`config.mk`:
```
export PLATFORM = asap7
export DESIGN_NAME = dm_access_arbiter
export DESIGN_NICKNAME = d
export VERILOG_FILES = /design/src/rtl/dm_access_arbiter.sv
export SDC_FILE = /design/constraint.sdc
export NUM_CORES = 1
export LEC_CHECK = 0
export ABC_CLOCK_PERIOD_IN_PS = 190
export BUFFER_PORTS_ARGS = -buffer_cell BUFx2_ASAP7_75t_R
export CAP_MARGIN = 20
export CELL_PAD_IN_SITES_DETAIL_PLACEMENT = 0
export CELL_PAD_IN_SITES_GLOBAL_PLACEMENT = 1
export CORE_AREA = 2.5 2.5 20.9 16.6
export CORNER = BC
export DETAILED_ROUTE_END_ITERATION = 10
export DIE_AREA = 0 0 23.4 19.1
export GPL_ROUTABILITY_DRIVEN = 0
export PLACE_DENSITY_LB_ADDON = 0.1
export RECOVER_POWER = 50
export SETUP_SLACK_MARGIN = 50.0
export SLEW_MARGIN = 40
export SYNTH_ARGS = -nofsm -noshare
export SYNTH_HDL_FRONTEND = slang
export SYNTH_SLANG_ARGS = --single-unit
```
`constraint.sdc`:
```
# times in ps, capacitances in fF
create_clock -name clk -period 190 [get_ports clk]
set_clock_uncertainty 10 [all_clocks]
set_input_delay 19 -clock clk [delete_from_list [all_inputs] [get_ports clk]]
set_output_delay 19 -clock clk [all_outputs]
set_load 2 [all_outputs]
```
`src/rtl/dm_access_arbiter.sv`:
```
// dm_access_arbiter
//   Shares the single port of a 16-word data memory between the main pipeline
//   (m_*) and a companion unit (c_*). Each access takes an IDLE (arbitrate)
//   cycle followed by exactly one ACCESS cycle. The result (rvalid/err) is
//   reported in the following IDLE cycle, which also arbitrates the next access.
//   Main has priority. The companion wins once it has lost MAX_WAIT arbitrations
//   in a row. MAX_WAIT = 0 gives the companion fixed priority.
// Ports
//   clk, reset                 clock; asynchronous active-high reset
//   m_req/m_we/m_addr/m_wdata  main request (held until m_gnt)
//   m_gnt/m_rvalid/m_rdata/m_err  main grant, read-return and error pulses
//   c_*                        same set for the companion unit
//   dm_rd/dm_wr/dm_addr/dm_wdata  memory port (memory writes on negedge clk)
//   dm_rdata                   combinational read data from the memory
module dm_access_arbiter #(
  parameter int DATA_W   = 32,
  parameter int ADDR_W   = 32,
  parameter int MAX_WAIT = 3
) (
  input  logic              clk,
  input  logic              reset,
  input  logic              m_req,
  input  logic              m_we,
  input  logic [ADDR_W-1:0] m_addr,
  input  logic [DATA_W-1:0] m_wdata,
  output logic              m_gnt,
  output logic              m_rvalid,
  output logic [DATA_W-1:0] m_rdata,
  output logic              m_err,
  input  logic              c_req,
  input  logic              c_we,
  input  logic [ADDR_W-1:0] c_addr,
  input  logic [DATA_W-1:0] c_wdata,
  output logic              c_gnt,
  output logic              c_rvalid,
  output logic [DATA_W-1:0] c_rdata,
  output logic              c_err,
  output logic              dm_rd,
  output logic              dm_wr,
  output logic [ADDR_W-1:0] dm_addr,
  output logic [DATA_W-1:0] dm_wdata,
  input  logic [DATA_W-1:0] dm_rdata
);

  localparam int CW = (MAX_WAIT > 0) ? $clog2(MAX_WAIT + 1) : 1;
  localparam logic [CW-1:0] WAIT_LIM = CW'(MAX_WAIT);

  typedef enum logic {IDLE, ACCESS} state_t;

  // Word-aligned and inside the 16-word (64-byte) memory.
  function automatic logic addr_ok(input logic [ADDR_W-1:0] a);
    return (a[1:0] == 2'b00) && (a < ADDR_W'(64));
  endfunction

  state_t            state;
  logic [CW-1:0]     wait_cnt;
  logic              win_c;
  logic              we_q;
  logic              ok_q;
  logic [DATA_W-1:0] rdata_p1;

  logic              pick_c;
  logic              sel_we;
  logic [ADDR_W-1:0] sel_addr;
  logic [DATA_W-1:0] sel_wdata;
  logic              sel_ok;

  always_comb begin
    pick_c    = c_req & (~m_req | (wait_cnt == WAIT_LIM));
    sel_we    = pick_c ? c_we    : m_we;
    sel_addr  = pick_c ? c_addr  : m_addr;
    sel_wdata = pick_c ? c_wdata : m_wdata;
    sel_ok    = addr_ok(sel_addr);
  end

  always_ff @(posedge clk or posedge reset) begin
    if (reset) begin
      state    <= IDLE;
      wait_cnt <= '0;
      win_c    <= 1'b0;
      we_q     <= 1'b0;
      ok_q     <= 1'b0;
      m_gnt    <= 1'b0;
      c_gnt    <= 1'b0;
      m_rvalid <= 1'b0;
      c_rvalid <= 1'b0;
      m_err    <= 1'b0;
      c_err    <= 1'b0;
      dm_rd    <= 1'b0;
      dm_wr    <= 1'b0;
      dm_addr  <= '0;
      dm_wdata <= '0;
    end else begin
      m_gnt    <= 1'b0;
      c_gnt    <= 1'b0;
      m_rvalid <= 1'b0;
      c_rvalid <= 1'b0;
      m_err    <= 1'b0;
      c_err    <= 1'b0;
      case (state)
        // Stage 0 -> 1: arbitrate and latch the winning request.
        IDLE: begin
          if (!c_req || pick_c)
            wait_cnt <= '0;
          else if (wait_cnt != WAIT_LIM)
            wait_cnt <= wait_cnt + CW'(1);
          if (m_req || c_req) begin
            state    <= ACCESS;
            win_c    <= pick_c;
            we_q     <= sel_we;
            ok_q     <= sel_ok;
            m_gnt    <= ~pick_c;
            c_gnt    <= pick_c;
            dm_rd    <= ~sel_we & sel_ok;
            dm_wr    <= sel_we & sel_ok;
            dm_addr  <= sel_addr;
            dm_wdata <= sel_wdata;
          end
        end
        // Stage 1 -> 2: close the memory cycle and report the outcome.
        ACCESS: begin
          state    <= IDLE;
          dm_rd    <= 1'b0;
          dm_wr    <= 1'b0;
          dm_addr  <= '0;
          dm_wdata <= '0;
          if (ok_q && !we_q) begin
            m_rvalid <= ~win_c;
            c_rvalid <= win_c;
          end
          if (!ok_q) begin
            m_err <= ~win_c;
            c_err <= win_c;
          end
        end
        default: state <= IDLE;
      endcase
    end
  end

  // Read data is only observed through the rvalid gating below, so it needs no reset.
  always_ff @(posedge clk) begin
    if (state == ACCESS && ok_q && !we_q)
      rdata_p1 <= dm_rdata;
  end

  assign m_rdata = m_rvalid ? rdata_p1 : '0;
  assign c_rdata = c_rvalid ? rdata_p1 : '0;

endmodule

```
Yosys cells after proc, flatten, opt, wreduce, memory -nomap -nowiden. Cells that the tools add are included. Widths: inputs -> output; s select.

Reduce and logical (&&, ||, !) cells: 12. Equal/unequal tests: 3. $lt $le $gt $ge: 1. Add/sub/neg operators: 1. Multiplexer cells: 29. Bitwise operators: 9.

Operators by type and width (number): $mux 32 (6); $pmux 32 s2 (2); $lt 32x7->1 const B (1); $mux 1 (16); $pmux 1 s2 (3); $not 1->1 (5); $logic_and 1x1->1 (4); $mux 2 (2); $ne 2x2->1 const B (2); $reduce_and 2->1 (2); $and 1x1->1 (3); $add 2x1->2 const B (1); $eq 2x2->1 const B (1); $logic_not 1->1 (2); $logic_not 2->1 (1); $logic_or 1x1->1 (2); $reduce_bool 2->1 (1); $or 1x1->1 (1).

Output and inout port bits: 136. Logic and storage cells: 71. Bits in registers: 110. Bits of input ports: 166.

Depth between registers and ports, before layout. Gate-level depths: netlist (run 1).

Word-level depth: 9. Gate-level depth with buffers: 6.

Worst setup path after synthesis (run 1). OpenSTA, ideal clock, no wires.

Kind: register -> register. From: register wait_cnt[0]. To: register dm_rd. Arrival time: 169.7 ps. Library setup time: 15.5 ps. Slack: -5.2 ps. Stages on the path, launching flop included: 6. Buffers on the path: 0. Cells stage by stage: DFFASRHQNx1 OA21x2 OR5x1 OA21x2 OR5x1 OAI22x1.

Longest elaborated chain between the ends: 9. Elaborated cells between the ends (all ways): 12.

Ends and longest elaborated chain: start, declared (RTL line 56) `logic [CW-1:0] wait_cnt;`; start signal, assigned (RTL line 106) `wait_cnt <= wait_cnt + CW'(1);`; $eq 2x2->1 (*) (RTL line 69) `pick_c = c_req & (~m_req | (wait_cnt == WAIT_LIM));`; $or 1x1->1 (*) (RTL line 69); $and 1x1->1 (*) (RTL line 69); $mux 32 (RTL line 71) `sel_addr = pick_c ? c_addr : m_addr;`; $lt 32x7->1 or $logic_not 2->1 (tied branches) (RTL line 52) `return (a[1:0] == 2'b00) && (a < ADDR_W'(64));`; $logic_and 1x1->1 (RTL line 52); $and 1x1->1 (*) (RTL line 114) `dm_rd <= ~sel_we & sel_ok;`; $mux 1 (*) (RTL line 107) `if (m_req || c_req) begin`; $pmux 1 s2 (*) (RTL line 100) `case (state)`; end signal, assigned (RTL line 114); end, declared (RTL line 38) `output logic dm_rd,`.

Mark *: on every way between the ends. The rest lies on a longest branch, timed or not. The select of a mux whose other input is x is not followed. A chain may end at the register's enable or synchronous reset.

Final worst setup path (run 1).
From: register wait_cnt[0]. To: register dm_wr.

Longest elaborated chain between the ends: 9. Elaborated cells between the ends (all ways): 11.

Ends and longest elaborated chain: $eq 2x2->1 (*) (RTL line 69); $or 1x1->1 (*) (RTL line 69); $and 1x1->1 (*) (RTL line 69); $mux 32 (RTL line 71); $lt 32x7->1 or $logic_not 2->1 (tied branches) (RTL line 52); $logic_and 1x1->1 (RTL line 52); $and 1x1->1 (*) (RTL line 115) `dm_wr <= sel_we & sel_ok;`; $mux 1 (*) (RTL line 107); $pmux 1 s2 (*) (RTL line 100); end signal, assigned (RTL line 115); end, declared (RTL line 39) `output logic dm_wr,`.

Marks and branches as above.

==> results of run 1 <==
path summary, 6_finish.rpt:
path	start	end	depth (start not counted)
setup / recovery	wait_cnt[0]	dm_wr	5
hold / removal	m_wdata[29]	dm_wdata[29]	5
setup reg to reg	wait_cnt[0]	dm_wr	5
hold reg to reg	win_c	m_err	1
max in group asynchronous	reset	dm_addr[3]	6
min in group asynchronous	reset	dm_wdata[7]	6
kinds of logic after synthesis:
group | after synthesis
and+or+nand+nor | 194
AOI/OAI and AO/OA | 179
buffers and inverters | 133
DFF | 110
other | 1
cell usage after synthesis (all sizes together):
cell type	count	area share, %
INV	82	4.3
AND2	4	0.42
OR4	15	1.9
AO21	101	11
AOI21	1	0.14
OAI22	2	0.35
AND5	1	0.14
TIEHI	1	0.053
AO211	2	0.56
OA21	6	0.74
OAI21	2	0.28
OR3	1	0.11
AO22	65	10
OR2	2	0.21
DFFHQN	32	11
OR5	2	0.28
NAND2	2	0.21
NOR2	96	10
DFFASRHQN	78	36
AND3	71	7.5
BUF	51	4.6
repair_timing:
action	CTS	global route
resized for setup	156	97
hold endpoints to repair	179	94
pin swaps	19	7
endpoints found under the setup margin	240	246
hold buffers	225	131
setup buffers	11	7
cloned	12	3
registers in the layout, indices dropped and copies added, names as in the netlist:
name and cells:
dm_addr 32, dm_wdata 32, rdata_p1 32, wait_cnt 2
c_err 1, c_gnt 1, c_rvalid 1, dm_rd 1
dm_wr 1, m_err 1, m_gnt 1, m_rvalid 1
ok_q 1, state 1, we_q 1, win_c 1
cell type report:
| type | count | area, um^2 |
|---|---|---|
| Tie cell | 78 | 3.41 |
| Multi-Input combinational cell | 375 | 40.8 |
| Sequential cell | 110 | 38.9 |
| Fill cell | 1365 | 101 |
| Timing Repair Buffer | 717 | 60.3 |
| Tap cell | 102 | 2.97 |
| Inverter | 82 | 3.72 |
| Clock buffer | 9 | 0.919 |
| Clock inverter | 7 | 1.30 |
stage by stage:
stage          total power, uW  TNS [ps]  worst slack, ps  utilization [%]  hold slack [ps]
2_1_floorplan             1200     -5.48            -2.74                -             12.0
3_3_place_gp              1400      -192            -7.70             44.1             23.6
3_5_place_dp              1400      -312            -9.88             44.1             23.8
4_1_cts                   1990      -623            -11.4             54.5            -12.9
5_1_grt                   2130     -1731            -20.0             60.2           -0.756
6_report                  2060      -821            -13.8             60.2             1.24
power by group:
part,internal (uW),switching [uW],total [uW]
logic,403,321,724
registers,801,56.2,858
clock network,145,332,476
critical path: stages (launching register included):
cell	delay [ps]
DFFASRHQNx1	52
OAI21x1	38
NAND2x2	13
OA21x2	18
OR5x1	43
OAI22x1	14
layer usage:
metal	GRT usage (%)	vias to the layer above
M7	0	-
M6	0	0
M5	4.94	0
M4	5.76	205
M3	14.8	696
M2	16.9	4890
M1	-	3517
==> results.json, run 1 <==
{
  "cp_data_required_time_ps": 218,
  "dr.pass1.iters": 4,
  "start_util_pct": 32.7,
  "clkSinkCount": 110,
  "post-dp-hpwl_mm": 2.44,
  "grt_pass1_wl_mm": 4.75,
  "ioPinCount": 302,
  "endpoint_kind": "flip-flop",
  "area_delta_synth_final_pct": 84.1,
  "synth_cell_types": 22,
  "worstMarginPinSlew_ps": 372,
  "fin_ws_ps": -13.8,
  "synth_seq_cells": 110,
  "cts-root-buf": "BUFx4",
  "h-tree-depth": 3,
  "dieArea_um2": 447,
  "drt.antenna.violating_nets": 0,
  "violations": "max-slew violations, negative setup slack",
  "hold_violations": 0,
  "diodes": 0,
  "worstSetupStartpointType": "flip-flop",
  "port-buffer-count": 301,
  "die_y_um": 19.1,
  "maxUsedRoutingLayer": "M5",
  "syn_avg_cell_area_um2": 0.134,
  "m3_length_mm": 1.53,
  "vdd_ir_drop_max_v": 0.00581,
  "grt_usage_pct": 8.52,
  "drt-initial-drc-count": 176,
  "drc_errors": 0,
  "wl_m2_mm": 1.18,
  "final_cells": 1480,
  "final_common_cell": "BUFx2",
  "max_freq_mhz": 4910,
  "die_w_um": 23.4,
  "cts.clk_slew.worst_paths_ps": 28,
  "syn_inst": 617,
  "cp_max_fo": 9,
  "via_count": 9308,
  "fp-row-count": 51,
  "grt_max_degree": 79,
  "core-area_um2": 253,
  "min_period_ps": 204,
  "wl_m4_um": 470,
  "r2r_slack_ps": -14,
  "min_path_type": "in2reg",
  "path_class": "reg2reg",
  "numCtsBuffers": 9,
  "cp.arrival_ps": 231,
  "overflow": 0,
  "dpl.cell_count": 1075,
  "drive_above_1_share_pct": 59.5,
  "rsz0062_at_grt": "yes",
  "nets": 1539,
  "cellLeakagePower_uw": 0.0888,
  "setup_viol": 126,
  "insertion_delay_ps": 51,
  "synth-xor-area-share_pct": 0,
  "synth-compound-area-share_pct": 23.1,
  "ys_seq_area_share_pct": 47.0,
  "slew_headroom_pct": -16.2,
  "place_area_um2": 112,
  "synthAdderAreaFrac_pct": 0,
  "grt_pass1_vias": 7984,
  "drt_wl_total_mm": 3.48,
  "cts_tree": "done",
  "via_per_inst": 6.29,
  "outcome": "complete, but fails checks",
  "layout_common_cells": "BUFx2, AO21x1, BUFx3, DFFASRHQNx1, TIEHIx1",
  "cap_violations": 0,
  "power_density_nw_per_um2": 13500,
  "synth-warning-count": 1,
  "syn_area_um2": 82.7,
  "synth_simple_gate_area_share_pct": 20.9,
  "synth_comb_area_leader": "compound AO/OA/AOI/OAI gates",
  "slew_viol_final": 48,
  "fin_crit_sh_pct": 107,
  "clockBufferDepth": 2,
  "wl_per_cell_um": 2.35,
  "fin_area_um2": 152
}
Note: power is estimated with default switching activity, not from simulation.
==> inputs of run 2 (changes only) <==
==> constraint.sdc (replaced) <==
# times in ps, capacitances in fF
create_clock -name clk -period 190 [get_ports clk]
set_clock_uncertainty 10 [all_clocks]
set_input_delay 38 -clock clk [delete_from_list [all_inputs] [get_ports clk]]
set_output_delay 38 -clock clk [all_outputs]
set_load 2 [all_outputs]
==> results.json, run 2 (synthesis results as in run 1) <==
{
  "clkSinkCount": 110,
  "drc_errors": 0,
  "dieArea_um2": 447,
  "r2r_slack_ps": -17,
  "grt_pass1_vias": 7585,
  "final_common_cell": "BUFx2",
  "path_depth": 3,
  "rsz0062_at_grt": "yes",
  "fin_area_um2": 141,
  "path_buf_inv": 2,
  "insertion_delay_ps": 52,
  "start_util_pct": 32.7,
  "crit_chain": "BUFx24 > NOR2x1 > BUFx3",
  "m3_length_mm": 1.38,
  "grt_util_m2_pct": 17.1,
  "reg2reg_depth": 5,
  "cts_tree": "done",
  "fp-row-count": 51,
  "power_density_nw_per_um2": 15800,
  "critPathTopFamily": "flip-flops",
  "slowest_stage": "DFFASRHQNx1",
  "via_count": 8340,
  "cp_max_fo": 17,
  "finalPower_uw": 2240,
  "diodes": 0,
  "cp.arrival_ps": 180,
  "fin_crit_sh_pct": 120,
  "slew_headroom_pct": 60.0,
  "ioPinCount": 302,
  "area_delta_synth_final_pct": 71.0,
  "die_y_um": 19.1,
  "place_area_um2": 113,
  "overflow": 0,
  "grt.busiest_layer": "M2",
  "drt.antenna.violating_nets": 0,
  "fin_ws_ps": -38.2,
  "cts-root-buf": "BUFx4",
  "cts.clk_slew.worst_paths_ps": 30,
  "h-tree-depth": 3,
  "hold_path_depth": 3,
  "clockBufferDepth": 2,
  "pre_cts_ws_ps": -21.2,
  "cellLeakagePower_uw": 0.0854,
  "wl_m4_um": 446,
  "grt_pass1_wl_mm": 4.68,
  "min_period_ps": 228,
  "grt_max_degree": 50,
  "port-buffer-count": 301,
  "wl_per_cell_um": 2.58,
  "min_path_type": "in2reg",
  "outcome": "complete, but fails checks",
  "max_freq_mhz": 4380,
  "worstMarginPinSlew_ps": 128,
  "hold_violations": 0,
  "die_w_um": 23.4,
  "layout_common_cells": "BUFx2, BUFx3, AO21x1, DFFASRHQNx1, TIEHIx1",
  "violations": "negative setup slack",
  "core-area_um2": 253,
  "cp_data_required_time_ps": 142,
  "post-dp-hpwl_mm": 2.46,
  "dr.pass1.iters": 4,
  "drt-initial-drc-count": 143,
  "m3_usage_pct": 14.9,
  "post-route-util_pct": 56.0,
  "endpoint_kind": "output port",
  "vdd_ir_drop_max_v": 0.00633,
  "drt_wl_total_mm": 3.31,
  "slew_viol_final": 0,
  "fin_setup_tns_ps": -2085,
  "drive_above_1_share_pct": 52.5,
  "top_regs": "dm_addr: 32 flops, dm_wdata: 32 flops, rdata_p1: 32 flops",
  "via_per_inst": 6.51,
  "worstSetupStartpointType": "flip-flop",
  "path_class": "reg2out",
  "grt_usage_pct": 8.50,
  "nets": 1340,
  "use_m4_pct": 5.81,
  "max_stage_delay_ps": 54,
  "numCtsBuffers": 9,
  "setup_viol": 131,
  "cap_violations": 0,
  "wl_m2_mm": 1.19
}
[run 2: per-stage QoR]
step / hold WS (ps) / cells
3_5_place_dp: 29.5 / 1086
4_1_cts: 0.227 / 1271
3_3_place_gp: 29.1 / 1086
5_1_grt: 0.825 / 1281
2_1_floorplan: 27.3 / 694
6_report: 2.74 / 1281
[run 2: layout make-up]
cell class,instances,area (um^2)
multi-input combinational,375,40.7
fill,1417,111
sequential,110,38.9
tie,78,3.41
clock inverter,4,0.627
timing repair buffer,518,48.9
inverter,82,3.70
tap,102,2.97
clock buffer,12,2.23
[run 2: path summary, 6_finish.rpt]
kind / startpoint / end
worst min-delay path: m_addr[20] / dm_addr[20]
min in group asynchronous: reset / dm_wdata[9]
worst min register to register: win_c / m_err
max in group asynchronous: reset / dm_wdata[26]
worst max-delay path: c_rvalid / c_rdata[5]
worst max register to register: wait_cnt[1] / dm_wr
[run 2: timing repair]
action / 4_1_cts / 5_1_grt
hold buffers: 125 / 1
setup buffers: 24 / 7
gates resized for setup: 262 / 59
endpoints found under the setup margin: 239 / 243
endpoints found under the hold margin: 110 / 1
pin swaps: 69 / 42
cloned: 20 / 2
[run 2: tightest hold or removal path, stage by stage]
cell and delay (ps):
BUFx2 12, AO21x1 15, AO22x1 14
[run 2: power breakdown]
group / switching (uW) / internal [uW]
registers: 54.1 / 800
clock network: 330 / 342
logic: 312 / 398
total: 696 / 1540
[run 2: per-layer routing]
metal / vias to the layer above / share of wire (%)
M1: 3119 / -
M2: 4430 / 36
M3: 586 / 42
M4: 203 / 13
M5: 2 / 8.6
M6: 0 / 0
M7: - / 0
==> inputs of run 3 (changes only) <==
Settings changed: CORE_AREA 2.5 2.5 20.9 16.6 to 2.5 2.5 20.7 16.4, CTS_BUF_LIST from default to BUFx4_ASAP7_75t_R, DIE_AREA 0 0 23.4 19.1 to 0 0 23.2 18.9.
==> results.json, run 3 (synthesis results as in run 1) <==
{
  "worstMarginPinSlew_ps": 123,
  "dpl.cell_count": 1081,
  "grt_max_degree": 35,
  "area_delta_synth_final_pct": 71.5,
  "fin_ws_ps": -34.2,
  "post-dp-hpwl_mm": 2.46,
  "fin_hold_ws_ps": 3.54,
  "top_regs": "dm_addr: 32 flops, dm_wdata: 32 flops, rdata_p1: 32 flops",
  "cts_tree": "done",
  "port-buffer-count": 301,
  "die_y_um": 18.9,
  "worstSetupStartpointType": "flip-flop",
  "place_area_um2": 113,
  "core-area_um2": 245,
  "cts.clk_slew.worst_paths_ps": 25,
  "final_cells": 1292,
  "clockBufferDepth": 2,
  "dr.pass1.iters": 4,
  "cellLeakagePower_uw": 0.0868,
  "final_common_cell": "BUFx2",
  "slew_headroom_pct": 61.4,
  "post-route-util_pct": 57.9,
  "power_density_nw_per_um2": 14400,
  "fin_area_um2": 142,
  "start_util_pct": 33.8,
  "path_class": "reg2out",
  "fp-row-count": 50,
  "use_m4_pct": 6.12,
  "slew_viol_final": 0,
  "whs_endpoint": "dm_addr[7]",
  "r2r-end": "dm_wr",
  "drt-initial-drc-count": 174,
  "insertion_delay_ps": 52,
  "reg2reg_depth": 5,
  "cp.arrival_ps": 176,
  "hp-start": "m_addr[7]",
  "wl_per_cell_um": 2.60,
  "grt_pass1_wl_mm": 4.78,
  "cp_data_required_time_ps": 142,
  "max_freq_mhz": 4460,
  "via_count": 8347,
  "grt.busiest_layer": "M2",
  "hold_path_depth": 3,
  "ioPinCount": 302,
  "drt_wl_total_mm": 3.36,
  "drc_errors": 0,
  "timing.rr.start": "wait_cnt[0]",
  "fillCellCount": 1365,
  "dieArea_um2": 438,
  "rsz0062_at_grt": "yes",
  "fin_crit_sh_pct": 118,
  "cts-root-buf": "BUFx4",
  "violations": "negative setup slack",
  "drt.antenna.violating_nets": 0,
  "setup_viol": 145,
  "cp_max_fo": 8,
  "min_path_type": "in2reg",
  "endpoint_kind": "output port",
  "r2r_slack_ps": -15,
  "m3_usage_pct": 15.5,
  "h-tree-depth": 3,
  "die_w_um": 23.2,
  "drive_above_1_share_pct": 53.3,
  "finalPower_uw": 2040,
  "overflow": 0,
  "hold_violations": 0,
  "grt_util_m2_pct": 17.7,
  "numCtsBuffers": 9,
  "grt_pass1_vias": 7735,
  "min_period_ps": 224,
  "vdd_ir_drop_max_v": 0.00468,
  "grt_usage_pct": 8.87,
  "layout_common_cells": "BUFx2, BUFx3, AO21x1, INVx1",
  "via_per_inst": 6.46,
  "clkSinkCount": 110,
  "diodes": 0,
  "outcome": "complete, but fails checks",
  "nets": 1353,
  "cap_violations": 0
}
[run 3: worst max path at each step]
| stage | start | endpoint | slack [ps] |
|---|---|---|---|
| floorplan | wait_cnt[0] | dm_rd | -3 |
| global placement | c_addr[0] | dm_rd | -19 |
| detailed placement | c_addr[0] | dm_wr | -21 |
| CTS | m_rvalid | m_rdata[16] | -32 |
| global route | c_rvalid | c_rdata[13] | -42 |
| finish | c_rvalid | c_rdata[13] | -34 |
[run 3: critical path, cell delays in order (launching register included)]
cell and delay [ps]:
DFFASRHQNx1 58, BUFx3 23, BUFx16f 17, NOR2x1 8, BUFx3 15
[run 3: through the flow]
step	setup WS (ps)	TNS (ps)
3_3_place_gp	-19.1	-585
4_1_cts	-32.2	-2219
5_1_grt	-42.0	-3433
6_report	-34.2	-2532
2_1_floorplan	-2.74	-5.48
3_5_place_dp	-20.5	-559
[run 3: area by class of cell]
type	instances	area [um^2]	area share (%)
clock buffer	9	0.919	0.648
clock inverter	7	0.904	0.637
inverter	82	3.66	2.58
multi-input combinational	374	40.7	28.7
sequential	110	38.9	27.4
tap	100	2.92	2.06
tie	78	3.41	2.41
timing repair buffer	532	50.4	35.6
[run 3: routing by layer]
| metal | vias to the layer above | routed length, um |
|---|---|---|
| M7 | - | 0 |
| M6 | 0 | 0 |
| M5 | 0 | 298 |
| M4 | 213 | 482 |
| M3 | 594 | 1420 |
| M2 | 4397 | 1160 |
| M1 | 3143 | - |
[run 3: report_power, final]
group / internal (uW) / switching [uW]
Combinational: 402 / 313
Clock: 144 / 325
Sequential: 800 / 56.3
[run 3: what timing repair did]
item,CTS,global route
pin swaps,83,64
gates cloned,25,3
gates resized for setup,241,80
hold buffers,125,2
endpoints found under the setup margin,239,245
endpoints found under the hold margin,107,2
setup buffers,26,14
